**config.mk**
```make
export PLATFORM = ihp-sg13g2
export DESIGN_NAME = hazard_scoreboard
export DESIGN_NICKNAME = d
export VERILOG_FILES = /design/src/rtl/hazard_pkg.sv /design/src/rtl/sb_reg_counter.sv /design/src/rtl/hazard_scoreboard.sv
export SDC_FILE = /design/constraint.sdc
export NUM_CORES = 1
export LEC_CHECK = 0
export BUFFER_PORTS_ARGS = -buffer_cell sg13g2_buf_2
export CAP_MARGIN = 20
export CORE_AREA = 18 18 257 260
export DETAILED_ROUTE_END_ITERATION = 12
export DIE_AREA = 0 0 275 278
export PLACE_DENSITY = 0.86
export SYNTH_ARGS = -nofsm -noshare
export SYNTH_HDL_FRONTEND = slang
export SYNTH_SLANG_ARGS = --single-unit
export TNS_END_PERCENT = 30
```
**constraint.sdc**
```tcl
create_clock -name clk -period 7.3 [get_ports clk]
set_input_delay 0.73 -clock clk [delete_from_list [all_inputs] [get_ports clk]]
set_output_delay 0.73 -clock clk [all_outputs]
set_load 0.1 [all_outputs]
```
**src/rtl/hazard_pkg.sv**
```systemverilog
// ============================================================================
// Module : hazard_pkg
// Brief  : Shared constants for the ID-stage hazard scoreboard.
// Rev    : 1.0
// ============================================================================
`default_nettype none

package hazard_pkg;
  localparam int FP_REG_OFFSET = 32;
  localparam int LAT_ALU       = 1;
  localparam int LAT_LOAD      = 2;
  localparam int LAT_FP_ADD    = 4;
  localparam int LAT_FP_MUL    = 6;
  localparam int DEF_NUM_REGS  = 64;
  localparam int DEF_ADDR_W    = 6;
  localparam int DEF_MAX_LAT   = 8;
  localparam int DEF_LAT_W     = 4;
endpackage

`default_nettype wire

```
**src/rtl/sb_reg_counter.sv**
```systemverilog
// ============================================================================
// Module : sb_reg_counter
// Brief  : Per-register result countdown; a new reservation beats the decrement.
// Rev    : 1.0
// ============================================================================
`default_nettype none

module sb_reg_counter
  import hazard_pkg::*;
#(
  parameter int LAT_W = DEF_LAT_W
) (
  input  logic             clk,
  input  logic             reset,
  input  logic             load,
  input  logic [LAT_W-1:0] load_val,
  output logic [LAT_W-1:0] cnt,
  output logic             busy
);

  logic [LAT_W-1:0] cnt_q, cnt_d;

  always_comb begin
    cnt_d = cnt_q;
    if (load) begin
      cnt_d = load_val;
    end else if (cnt_q != '0) begin
      cnt_d = cnt_q - 1'b1;
    end
  end

  always_ff @(posedge clk or posedge reset) begin
    if (reset) begin
      cnt_q <= '0;
    end else begin
      cnt_q <= cnt_d;
    end
  end

  assign cnt  = cnt_q;
  assign busy = (cnt_q != '0);

endmodule

`default_nettype wire

```
**src/rtl/hazard_scoreboard.sv**
```systemverilog
// ============================================================================
// Module : hazard_scoreboard
// Brief  : ID-stage RAW/WAW/writeback-port scoreboard driving stall and bubble.
//          Optional stall/flush counters under HAZARD_SB_STATS_EN.
// Rev    : 1.0
// ============================================================================
`default_nettype none

module hazard_scoreboard
  import hazard_pkg::*;
#(
  parameter int NUM_REGS = DEF_NUM_REGS,
  parameter int ADDR_W   = DEF_ADDR_W,
  parameter int MAX_LAT  = DEF_MAX_LAT,
  parameter int LAT_W    = DEF_LAT_W
) (
  input  logic                clk,
  input  logic                reset,
  input  logic                id_valid,
  input  logic                id_flush,
  input  logic [ADDR_W-1:0]   id_rs,
  input  logic [ADDR_W-1:0]   id_rt,
  input  logic                id_rs_used,
  input  logic                id_rt_used,
  input  logic [ADDR_W-1:0]   id_dst,
  input  logic                id_dst_we,
  input  logic [LAT_W-1:0]    id_lat,
  output logic                pc_write,
  output logic                if_id_write,
  output logic                bubble,
  output logic                issue,
  output logic [NUM_REGS-1:0] busy
`ifdef HAZARD_SB_STATS_EN
  ,
  output logic [15:0]         stall_cycles,
  output logic [15:0]         flush_cycles
`endif
);

  logic [LAT_W-1:0]   cnt [NUM_REGS];
  logic [LAT_W-1:0]   le, le_m1;
  logic [MAX_LAT-1:0] occ_q, occ_d, occ_sh, slot;
  logic               raw, waw, wb_conflict, stall;

  always_comb begin
    if (id_lat == '0) begin
      le = LAT_W'(1);
    end else if (id_lat > LAT_W'(MAX_LAT)) begin
      le = LAT_W'(MAX_LAT);
    end else begin
      le = id_lat;
    end
    le_m1 = le - 1'b1;
  end

  // Bit k of occ means the writeback port is taken k cycles from now.
  assign occ_sh = occ_q >> 1;
  assign slot   = {{(MAX_LAT-1){1'b0}}, 1'b1} << le_m1;

  assign raw = (id_rs_used && (cnt[id_rs] != '0)) ||
               (id_rt_used && (cnt[id_rt] != '0));
  assign waw = id_dst_we && (id_dst != '0) && (cnt[id_dst] > le_m1);
  assign wb_conflict = id_dst_we && ((occ_sh & slot) != '0);

  assign stall       = id_valid && !id_flush && (raw || waw || wb_conflict);
  assign pc_write    = !stall;
  assign if_id_write = !stall;
  assign bubble      = stall || id_flush || !id_valid;
  assign issue       = id_valid && !id_flush && !stall;

  always_comb begin
    occ_d = occ_sh;
    if (issue && id_dst_we) begin
      occ_d = occ_sh | slot;
    end
  end

  always_ff @(posedge clk or posedge reset) begin
    if (reset) begin
      occ_q <= '0;
    end else begin
      occ_q <= occ_d;
    end
  end

  // Register 0 is hardwired zero and never has a pending result.
  assign cnt[0]  = '0;
  assign busy[0] = 1'b0;

  for (genvar r = 1; r < NUM_REGS; r++) begin : g_reg
    sb_reg_counter #(
      .LAT_W(LAT_W)
    ) u_cnt (
      .clk     (clk),
      .reset   (reset),
      .load    (issue && id_dst_we && (id_dst == ADDR_W'(r))),
      .load_val(le_m1),
      .cnt     (cnt[r]),
      .busy    (busy[r])
    );
  end

`ifdef HAZARD_SB_STATS_EN
  logic [15:0] stall_cycles_q, stall_cycles_d;
  logic [15:0] flush_cycles_q, flush_cycles_d;

  always_comb begin
    stall_cycles_d = stall_cycles_q;
    flush_cycles_d = flush_cycles_q;
    if (stall && (stall_cycles_q != 16'hFFFF)) begin
      stall_cycles_d = stall_cycles_q + 16'd1;
    end
    if (id_flush && (flush_cycles_q != 16'hFFFF)) begin
      flush_cycles_d = flush_cycles_q + 16'd1;
    end
  end

  always_ff @(posedge clk or posedge reset) begin
    if (reset) begin
      stall_cycles_q <= '0;
      flush_cycles_q <= '0;
    end else begin
      stall_cycles_q <= stall_cycles_d;
      flush_cycles_q <= flush_cycles_d;
    end
  end

  assign stall_cycles = stall_cycles_q;
  assign flush_cycles = flush_cycles_q;
`endif

endmodule

`default_nettype wire

```
==> results of run 1 <==
power groups by stage:
stage	Combinational [mW]	Clock [mW]	Sequential, mW
after floorplan	1.74	0	2.39
after global placement	1.66	0	2.58
after detailed placement	1.72	0	2.59
after CTS	1.75	1.35	2.58
after global routing	1.87	1.40	2.62
final	1.76	1.35	2.59
synth_stat cells, drive strengths merged:
library cell | instances | share of area
a21o | 17 | 0.0064
a21oi | 24 | 0.0065
a221oi | 15 | 0.0065
a22oi | 12 | 0.0039
and2 | 18 | 0.0048
and3 | 1 | 0.00038
and4 | 4 | 0.0017
buf | 459 | 0.12
dfrbpq | 259 | 0.38
inv | 74 | 0.012
mux2 | 251 | 0.13
mux4 | 75 | 0.085
nand2 | 117 | 0.025
nand2b | 22 | 0.0059
nand3 | 67 | 0.018
nand3b | 4 | 0.0015
nand4 | 16 | 0.0052
nor2 | 221 | 0.048
nor2b | 127 | 0.034
nor3 | 60 | 0.017
nor4 | 49 | 0.025
o21ai | 128 | 0.034
or2 | 22 | 0.0059
or3 | 7 | 0.0026
or4 | 13 | 0.0056
tielo | 1 | 0.00022
xor2 | 31 | 0.013
metal layers:
layer,up-vias,share of wire,routed length (um),track usage
Metal1,6807,-,-,-
Metal2,7036,0.47,35040,0.3116
Metal3,965,0.42,31760,0.1875
Metal4,75,0.097,7274,0.01623
Metal5,-,0.012,891,0.003745
stage by stage:
step,cells,hold slack (ns)
2_1_floorplan,2094,0.2645
3_3_place_gp,1865,0.2677
3_5_place_dp,1865,0.2739
4_1_cts,1915,0.2824
5_1_grt,1915,0.2854
6_report,1915,0.2830
logic make-up after synthesis:
| group | count (synthesis) | share of synthesized area |
|---|---|---|
| AO/OA/AOI/OAI | 196 | 0.05757 |
| XOR/XNOR | 31 | 0.01333 |
| buffers and inverters | 533 | 0.1323 |
| AND/OR/NAND/NOR | 748 | 0.2009 |
| other | 1 | 0.0002151 |
| flip-flops | 259 | 0.3760 |
| multiplexers | 326 | 0.2197 |
final cells by class:
class | instances | area (um^2) | share of cell area
clock buffer | 50 | 2072 | 0.06167
inverter | 74 | 406.4 | 0.01210
multi-input combinational | 1301 | 16580 | 0.4936
sequential | 259 | 12690 | 0.3776
tie | 1 | 7.258 | 0.0002160
timing repair buffer | 230 | 1842 | 0.05481
registers in the layout, indices dropped and copies added (netlist names):
signal       flops
g.u_cnt.cnt    252
occ_q            7
cell usage in the layout, fill, tap and decap left out, drive strengths merged:
| cell type | count |
|---|---|
| buf | 280 |
| dfrbpq | 259 |
| mux2 | 251 |
| nor2 | 221 |
| o21ai | 128 |
| nor2b | 127 |
| nand2 | 117 |
| mux4 | 75 |
| inv | 74 |
| nand3 | 67 |
| nor3 | 60 |
| nor4 | 49 |
| xor2 | 31 |
| a21oi | 24 |
| nand2b | 22 |
| or2 | 22 |
| and2 | 18 |
| a21o | 17 |
| nand4 | 16 |
| a221oi | 15 |
| or4 | 13 |
| a22oi | 12 |
| or3 | 7 |
| and4 | 4 |
| nand3b | 4 |
| and3 | 1 |
| tielo | 1 |
worst reg2reg max path, delay by kind of cell (launching register included):
family	cells	stage delay (ns)
AND/OR/NAND/NOR	4	1.11
multiplexers	2	0.49
flip-flops	1	0.22
AO/OA/AOI/OAI	3	0.61
buffers and inverters	3	0.57
final timing paths:
path,start,end,slack (ns)
worst max-delay path,id_dst[1],bubble,2.87
worst min-delay path,occ_q[3],occ_q[2],0.28
worst max register to register,g_reg[19].u_cnt.cnt[0],g_reg[22].u_cnt.cnt[1],4.18
worst min register to register,occ_q[3],occ_q[2],0.28
max in group asynchronous,reset,occ_q[1],5.28
min in group asynchronous,reset,g_reg[42].u_cnt.cnt[1],0.99
==> impl_metrics.yaml, run 1 <==
power_and_ir_drop:
  power_density_nw_per_um2: 169.8
  leakagePower_nw: 1683
  finalPower_mw: 5.705
  combPwrFrac: 0.308
  power_frac_seq: 0.454
  p_clk_frac: 0.237
  power.internal_mw: 3.899
  max-vdd-ir-drop_mv: 2.401
  sw_frac_of_total: 0.3162
  switchingPower_mw: 1.804
final_layout:
  layout-drive-gt1-share: 0.09661
  diodes: 0
  final_cell_area_um2: 33600
  post-route-util: 0.5914
  synthToLayoutAreaGrowth_pct: -0.4300
  num-fill-cells: 2781
  nets: 1938
timing:
  drv_fanout: 0
  hold_violations: 0
  max_freq_mhz: 225.8
  rsz0062_at_grt: "false"
  fin_crit_ns: 4.430
  fin_crit_sh: 0.6068
  drv_slew: 0
  final.setup_skew_ns: 0.01110
  setup_viol: 0
  fin_tns_setup_ns: 0
  tightest_slew_ns: 0.6780
  relSlewSlack: 0.7296
  setup_ws_ns: 2.870
routing:
  drcViolationCount: 0
  wire_per_inst_um: 39.14
  dr.pass1.iters: 5
  drt_iter0_markers: 1589
  routed_wl_um: 74960
  vias: 14880
  ant_nets: 0
  routed_via_density: 7.772
setup_path:
  cp_top_family: "buffers and inverters"
  cp.depth: 15
  worst-setup-path-type: "primary input to primary output"
  cp-end-kind: "primary output"
  r2r_cells: 12
  path_buf_inv: 6
  crit_top_cell: "buf_1"
  critical_path_arrival_ns: 3.70
  cp-start-kind: "primary input"
  worstPathMaxFanout: 8
  required_ns: 6.57
  crit_chain: "buf_2, buf_1, buf_1, buf_1, buf_1, mux4_1, nand2_1, nand3_1, and4_1, a21oi_1, a22oi_1, a21o_1, a221oi_1, nand2_1, buf_2"
  cp_slowest_stage_delay_ns: 0.40
  cp_slowest_cell: "a221oi_1"
placed_design:
  io_buffers: 95
  place.gp.congestion: 0.5985
  place_area_um2: 31530
  place_ws_ns: 2.936
  dp_hpwl_um: 58080
floorplan:
  coreArea_um2: 56810
  core.rowCount: 63
  initial_utilization: 0.5940
  die_w_um: 275
  die_h_um: 278
  ios: 97
  dieArea_um2: 76450
  n_tap_cell: 0
global_routing:
  grt_max_degree: 9
  grt_overflow: 0
  antenna_found_initial: 0
  grtUsageTotal: 0.1259
  grt_pass1_wl_um: 111500
  first_global_vias: 14260
clock_tree:
  cts_made_buffers: 42
  cts_max_level: 3
  cts_sinks: 259
  root_buffer: "buf_8"
  cts_tree: "built"
  cts.path.max_buffers: 3
  postCtsSetupRepairBufs: 0
  cts_resized: 0
  clk_pin_slew_ns: 0.02
  ctsHoldBuffers: 0
  clk_latency_ns: 0.31
outcome:
  status: "completed"
logic_synthesis:
  synthCells: 2094
  ys_types: 36
  ys_ff_latch: 259
  synthesis.nets: 2123
  seq_area_frac_synth: 0.3760
  syn-cell-area_um2: 33740
  postSynthAreaPerCell_um2: 16.11
  ys_warn_count: 1
hold_path:
  whs_path_depth: 1
  hp-class: "register to register"
flow_run:
  cap_violations: 0
Power figures use the tool's default switching activity.
==> inputs of run 2 (changes only) <==
- ABC_AREA: default -> 1
- CORE_AREA: 18 18 257 260 -> 18 18 262 265
- DIE_AREA: 0 0 275 278 -> 0 0 280 283
- clock period: 7.3 -> 4.2 ns (I/O delays scaled with it)
==> run 2 against run 1 <==
Sequential cell count is the same. Utilization rose by 1.7 points. Clock power is 77% higher. Die area grew 3.6%. Clock-buffer cell count unchanged. Via count up 33%. Power increased by 87%. Critical path type is now primary input to register. Critical endpoint is now g_reg[34].u_cnt.cnt[2]. Largest cell class unchanged. Highest routed layer unchanged.
==> impl_metrics.yaml, run 2 <==
final_layout:
  final_cell_mix: "876 x nand2_1, 478 x nor2_1, 259 x dfrbpq_1, 232 x nand3_1, 198 x inv_1"
  post-route-util: 0.6082
  layout-drive-gt1-share: 0.1178
  diodes: 0
  final_common_cell: "nand2_1"
  final_cell_area_um2: 36370
  nets: 3010
  synthToLayoutAreaGrowth_pct: 2.742
  finalNonFillerCells: 2987
  largest_reg_flops: 252
power_and_ir_drop:
  max-vdd-ir-drop_mv: 15.68
  power_density_nw_per_um2: 293.8
  leakagePower_nw: 1652
setup_path:
  critical_path_arrival_ns: 3.61
  reg2reg_from: "g_reg[15].u_cnt.cnt[0]"
  cp-start-kind: "primary input"
  required_ns: 4.39
  cp-end-kind: "register"
  r2r_cells: 21
  worstPathMaxFanout: 8
  worst-setup-path-type: "primary input to register"
  r2r_setup_slack_ns: 1.40
  rr_endpoint: "g_reg[34].u_cnt.cnt[2]"
hold_path:
  hold_end: "occ_q[5]"
  hp-start: "occ_q[6]"
  hp-class: "register to register"
  whs_path_depth: 2
logic_synthesis:
  synth_flop_cell: "dfrbpq_1"
  ys_ff_latch: 259
  synthDominantCellAreaShare: 0.3585
  ys_types: 31
  synthesis.nets: 2976
  synth.area.top_cells: "dfrbpq_1 36%, nand2_1 18%, nor2_1 9.8%"
  seq_area_frac_synth: 0.3585
  synthCells: 2947
  synth_most_common_cell: "nand2_1"
  postSynthAreaPerCell_um2: 12.01
  ys_warn_count: 1
  syn-cell-area_um2: 35400
  synth_top_area_cell: "dfrbpq_1"
  synth_common_cells: "876 x nand2_1, 478 x nor2_1, 259 x dfrbpq_1, 232 x nand3_1, 199 x inv_1"
floorplan:
  dieArea_um2: 79240
  die_w_um: 280
  initial_utilization: 0.5920
  ios: 97
  n_tap_cell: 0
  core.rowCount: 65
  coreArea_um2: 59790
  die_h_um: 283
global_routing:
  metal3_usage: 0.2224
  grtUsagemetal2: 0.3511
  grt_max_degree: 9
  gr-usage-metal4: 0.02765
  busiest_layer: "Metal2"
  grt_pass1_wl_um: 134300
  grtUsageTotal: 0.1471
  antenna_found_initial: 0
  first_global_vias: 18350
  grt_overflow: 0
placed_design:
  io_buffers: 95
  dp.cells: 2937
  dp_hpwl_um: 71530
  place_area_um2: 34300
  place.gp.congestion: 0.6324
timing:
  relSlewSlack: 0.6840
  fin_crit_ns: 3.423
  drv_fanout: 0
  drv_slew: 0
  fin_crit_sh: 0.8151
  max_freq_mhz: 292.1
  setup_viol: 0
  final.setup_skew_ns: 0.009637
  fin_tns_setup_ns: 0
  hold_violations: 0
  rsz0062_at_grt: "false"
  tightest_slew_ns: 0.7922
routing:
  routed_wl_um: 90730
  routed_via_density: 6.624
  ant_nets: 0
  wire_per_inst_um: 30.37
  drcViolationCount: 0
  drt_iter0_markers: 1949
  vias: 19790
  dr.pass1.iters: 5
clock_tree:
  clk_latency_ns: 0.31
  ctsHoldBuffers: 0
  cts_sinks: 259
  cts_resized: 0
  cts.path.max_buffers: 3
  cts_max_level: 3
  postCtsSetupRepairBufs: 0
  cts_made_buffers: 42
  cts_tree: "built"
  clk_pin_slew_ns: 0.03
  root_buffer: "buf_8"
flow_run:
  cap_violations: 0
outcome:
  status: "completed"
==> run 2: cell count changes after synthesis, sizes merged, moves of 75 or more <==
cell   before  now
buf       459  297
nand3      67  232
nand2     117  932
mux4       75    0
inv        74  220
nor2      221  569
a21oi      24  121
mux2      251    0
==> run 2: worst max path at each step <==
stage | start | endpoint | cells past startpoint
after floorplan | id_dst[0] | bubble | 21
after global placement | id_dst[1] | g_reg[4].u_cnt.cnt[2] | 26
after detailed placement | id_dst[1] | g_reg[34].u_cnt.cnt[2] | 26
after CTS | id_dst[1] | bubble | 23
after global routing | id_dst[1] | g_reg[37].u_cnt.cnt[0] | 27
final | id_dst[1] | g_reg[34].u_cnt.cnt[2] | 27
==> run 2: per-layer routing <==
metal,part of all wire,wire [um],vias up
Metal5,0.010,952,-
Metal4,0.14,12730,101
Metal3,0.41,37580,1374
Metal2,0.44,39470,9023
Metal1,-,-,9288
==> run 2: kinds of logic after synthesis <==
group,after synthesis,synth area share
XOR/XNOR,48,0.01968
buffers and inverters,517,0.1310
flip-flops,259,0.3585
other,1,0.0002050
AO/OA/AOI/OAI,222,0.05825
AND/OR/NAND/NOR,1900,0.4324
==> run 2: area by class of cell <==
type | count | area (um^2)
tie | 1 | 7.258
fill | 3219 | 23430
sequential | 259 | 12690
timing repair buffer | 287 | 2263
clock buffer | 50 | 2072
multi-input combinational | 2170 | 18060
inverter | 220 | 1274
==> run 2: worst max-delay path, stage by stage <==
cell	delay (ns)
buf_2	0.16
buf_1	0.20
nor2_2	0.15
buf_1	0.16
buf_1	0.16
buf_1	0.19
nand2_1	0.06
nand2_1	0.05
nor2_1	0.07
nor2_1	0.05
nor2_1	0.11
nand2_1	0.08
nand2_1	0.06
nand2_1	0.07
nor2_2	0.07
nand2_1	0.05
nand2_1	0.06
nor2_1	0.05
nor2b_2	0.06
nand4_1	0.13
buf_1	0.18
nor2_1	0.31
buf_2	0.24
buf_1	0.16
buf_1	0.13
nand3_1	0.10
nand2_1	0.06
==> run 2: where the power goes <==
part           total [mW]  switching [mW]  internal, mW
clock                2.39           0.816          1.57
combinational        3.61            2.57          1.03
sequential           4.69           0.480          4.21
==> run 2: metrics by stage <==
step | power (mW) | setup slack [ns] | hold slack, ns
5_1_grt | 11.10 | 0.5909 | 0.3004
2_1_floorplan | 7.625 | 1.037 | 0.2591
6_report | 10.68 | 0.7766 | 0.2894
4_1_cts | 10.61 | 0.9434 | 0.2870
3_5_place_dp | 8.236 | 0.6579 | 0.2780
3_3_place_gp | 8.105 | 0.8202 | 0.2693
==> inputs of run 3 (changes only) <==
- CORE_AREA: 18 18 262 265 -> 18 18 269 272
- DIE_AREA: 0 0 280 283 -> 0 0 287 290
- PLACE_DENSITY: 0.86 -> 0.85
- clock period: 4.2 -> 2.7 ns (I/O delays scaled with it)
==> run 3 against run 2 <==
Final cell count is 1.7% higher. Combinational power is 58% higher. Sequential cell count stayed put. Worst hold slack worse by 0.097 ns. First-iteration DRC count is 7.0% lower. Via count is 0.17% lower. Non-clock buffer count is 51 higher. Worst setup slack worse by 0.69 ns. Largest power group unchanged. Global-route usage is 1.0 points lower.
==> impl_metrics.yaml, run 3 (synthesis gave the netlist of run 2 again) <==
setup_path:
  cp-end-kind: "primary output"
  worstPathMaxFanout: 8
  crit_top_cell: "nand2_1"
  r2r_cells: 23
  cp_slowest_cell: "buf_2"
  crit_chain: "buf_2, buf_2, nand2_2, inv_2, buf_2, nand2_1, nand2_1, nor2_1, nor2_1, nor2_2, nand2_1, nand2_1, nand2_1, nor2_2, nor2_1, nor2_2, nor2_1, nor2b_2, o21ai_1, buf_2, nand2_1, buf_1, buf_16"
  critical_path_arrival_ns: 2.34
  required_ns: 2.43
  r2r_setup_slack_ns: 0.16
  cp-start-kind: "primary input"
  rr_endpoint: "g_reg[18].u_cnt.cnt[2]"
  worst-setup-path-type: "primary input to primary output"
  reg2reg_from: "g_reg[15].u_cnt.cnt[1]"
  cp_slowest_stage_delay_ns: 0.19
timing:
  setup_viol: 0
  drv_slew: 0
  fin_crit_ns: 2.613
  hold_violations: 0
  relSlewSlack: 0.7444
  drv_fanout: 0
  max_freq_mhz: 382.8
  fin_crit_sh: 0.9676
  hold_slack_ns: 0.1925
  tightest_slew_ns: 0.6408
  rsz0062_at_grt: "false"
  final.setup_skew_ns: 0.01494
floorplan:
  initial_utilization: 0.5663
  ios: 97
  die_h_um: 290
  coreArea_um2: 62510
  n_tap_cell: 0
  die_w_um: 287
  dieArea_um2: 83230
  core.rowCount: 66
final_layout:
  final_common_cell: "nand2_1"
  largest_reg_flops: 252
  num-fill-cells: 3430
  diodes: 0
  nets: 3061
  final_cell_mix: "876 x nand2_1, 478 x nor2_1, 259 x dfrbpq_1, 232 x nand3_1, 198 x inv_1"
  synthToLayoutAreaGrowth_pct: 4.998
  layout-drive-gt1-share: 0.1346
power_and_ir_drop:
  max-vdd-ir-drop_mv: 13.15
  power.internal_mw: 10.64
  leakagePower_nw: 1782
  combPwrFrac: 0.342
  switchingPower_mw: 6.001
  p_clk_frac: 0.221
  finalPower_mw: 16.64
  sw_frac_of_total: 0.3607
  power_frac_seq: 0.437
  power_density_nw_per_um2: 447.7
flow_run:
  cap_violations: 0
routing:
  drt_iter0_markers: 1812
  vias: 19750
  drcViolationCount: 0
  ant_nets: 0
  routed_wl_um: 89020
  dr.pass1.iters: 5
  routed_via_density: 6.502
  wire_per_inst_um: 29.30
clock_tree:
  clk_pin_slew_ns: 0.03
  cts_sinks: 259
  cts_made_buffers: 42
  ctsHoldBuffers: 0
  root_buffer: "buf_8"
  cts_max_level: 3
  clk_latency_ns: 0.31
  cts.path.max_buffers: 3
  cts_tree: "built"
global_routing:
  grtUsageTotal: 0.1369
  grt_max_degree: 9
  grt_pass1_wl_um: 132700
  first_global_vias: 18350
  grt_overflow: 0
  antenna_found_initial: 0
hold_path:
  hp-start: "id_lat[0]"
  hp-class: "primary input to register"
  whs_path_depth: 3
  hold_end: "occ_q[6]"
placed_design:
  place.gp.congestion: 0.6215
  dp_hpwl_um: 71280
  io_buffers: 95
outcome:
  status: "completed"
[run 3: power by group through the flow]
stage	clock [mW]	combinational, mW	sequential, mW
CTS	3.67	5.62	7.25
finish	3.67	5.69	7.28
floorplan	0	5.05	6.81
global route	3.81	6.16	7.35
detailed placement	0	5.58	7.29
global placement	0	5.43	7.24
[run 3: worst max path at each step]
stage | from | end | slack, ns
2_1_floorplan | id_dst[0] | bubble | -0.16
3_3_place_gp | id_dst[0] | g_reg[36].u_cnt.cnt[0] | 0.005
3_5_place_dp | id_dst[0] | g_reg[18].u_cnt.cnt[2] | -0.15
4_1_cts | id_dst[1] | pc_write | 0.005
5_1_grt | g_reg[29].u_cnt.cnt[3] | g_reg[17].u_cnt.cnt[0] | 0.009
6_report | id_dst[1] | pc_write | 0.09
[run 3: timing repair]
item	4_1_cts	5_1_grt
cloned	0	0
setup endpoints to repair	2	10
gates resized for setup	0	4
pin swaps	1	2
setup buffers	2	2
[run 3: area by class of cell]
class                      instances  area, um^2  area share
clock buffer                      50        2072     0.05575
inverter                         220        1274     0.03427
multi-input combinational       2170       18060      0.4860
sequential                       259       12690      0.3414
tie                                1       7.258   0.0001953
timing repair buffer             338        3061     0.08236
[run 3: metrics by stage]
stage | setup WS [ns] | instance area, um^2 | utilization | setup TNS [ns] | instances
after detailed placement | -0.1494 | 35050 | 0.5608 | -1.598 | 2984
after CTS | 0.005143 | 37140 | 0.5942 | 0 | 3036
final | 0.08736 | 37170 | 0.5946 | 0 | 3038
after floorplan | -0.1631 | 35400 | - | -0.1631 | 2947
after global routing | 0.009385 | 37170 | 0.5946 | 0 | 3038
after global placement | 0.005350 | 35050 | 0.5607 | 0 | 2983
[run 3: worst max-delay path, delay by kind of cell]
family,cells,cell delay [ns]
compound gates,1,0.10
buf+inv,7,1.00
simple gates,15,0.96
[run 3: metal layers]
metal | up-vias | GRT usage | routed length (um)
Metal5 | - | 0.001043 | 745
Metal1 | 9382 | - | -
Metal2 | 8939 | 0.3248 | 39180
Metal4 | 84 | 0.02221 | 11220
Metal3 | 1347 | 0.2115 | 37870
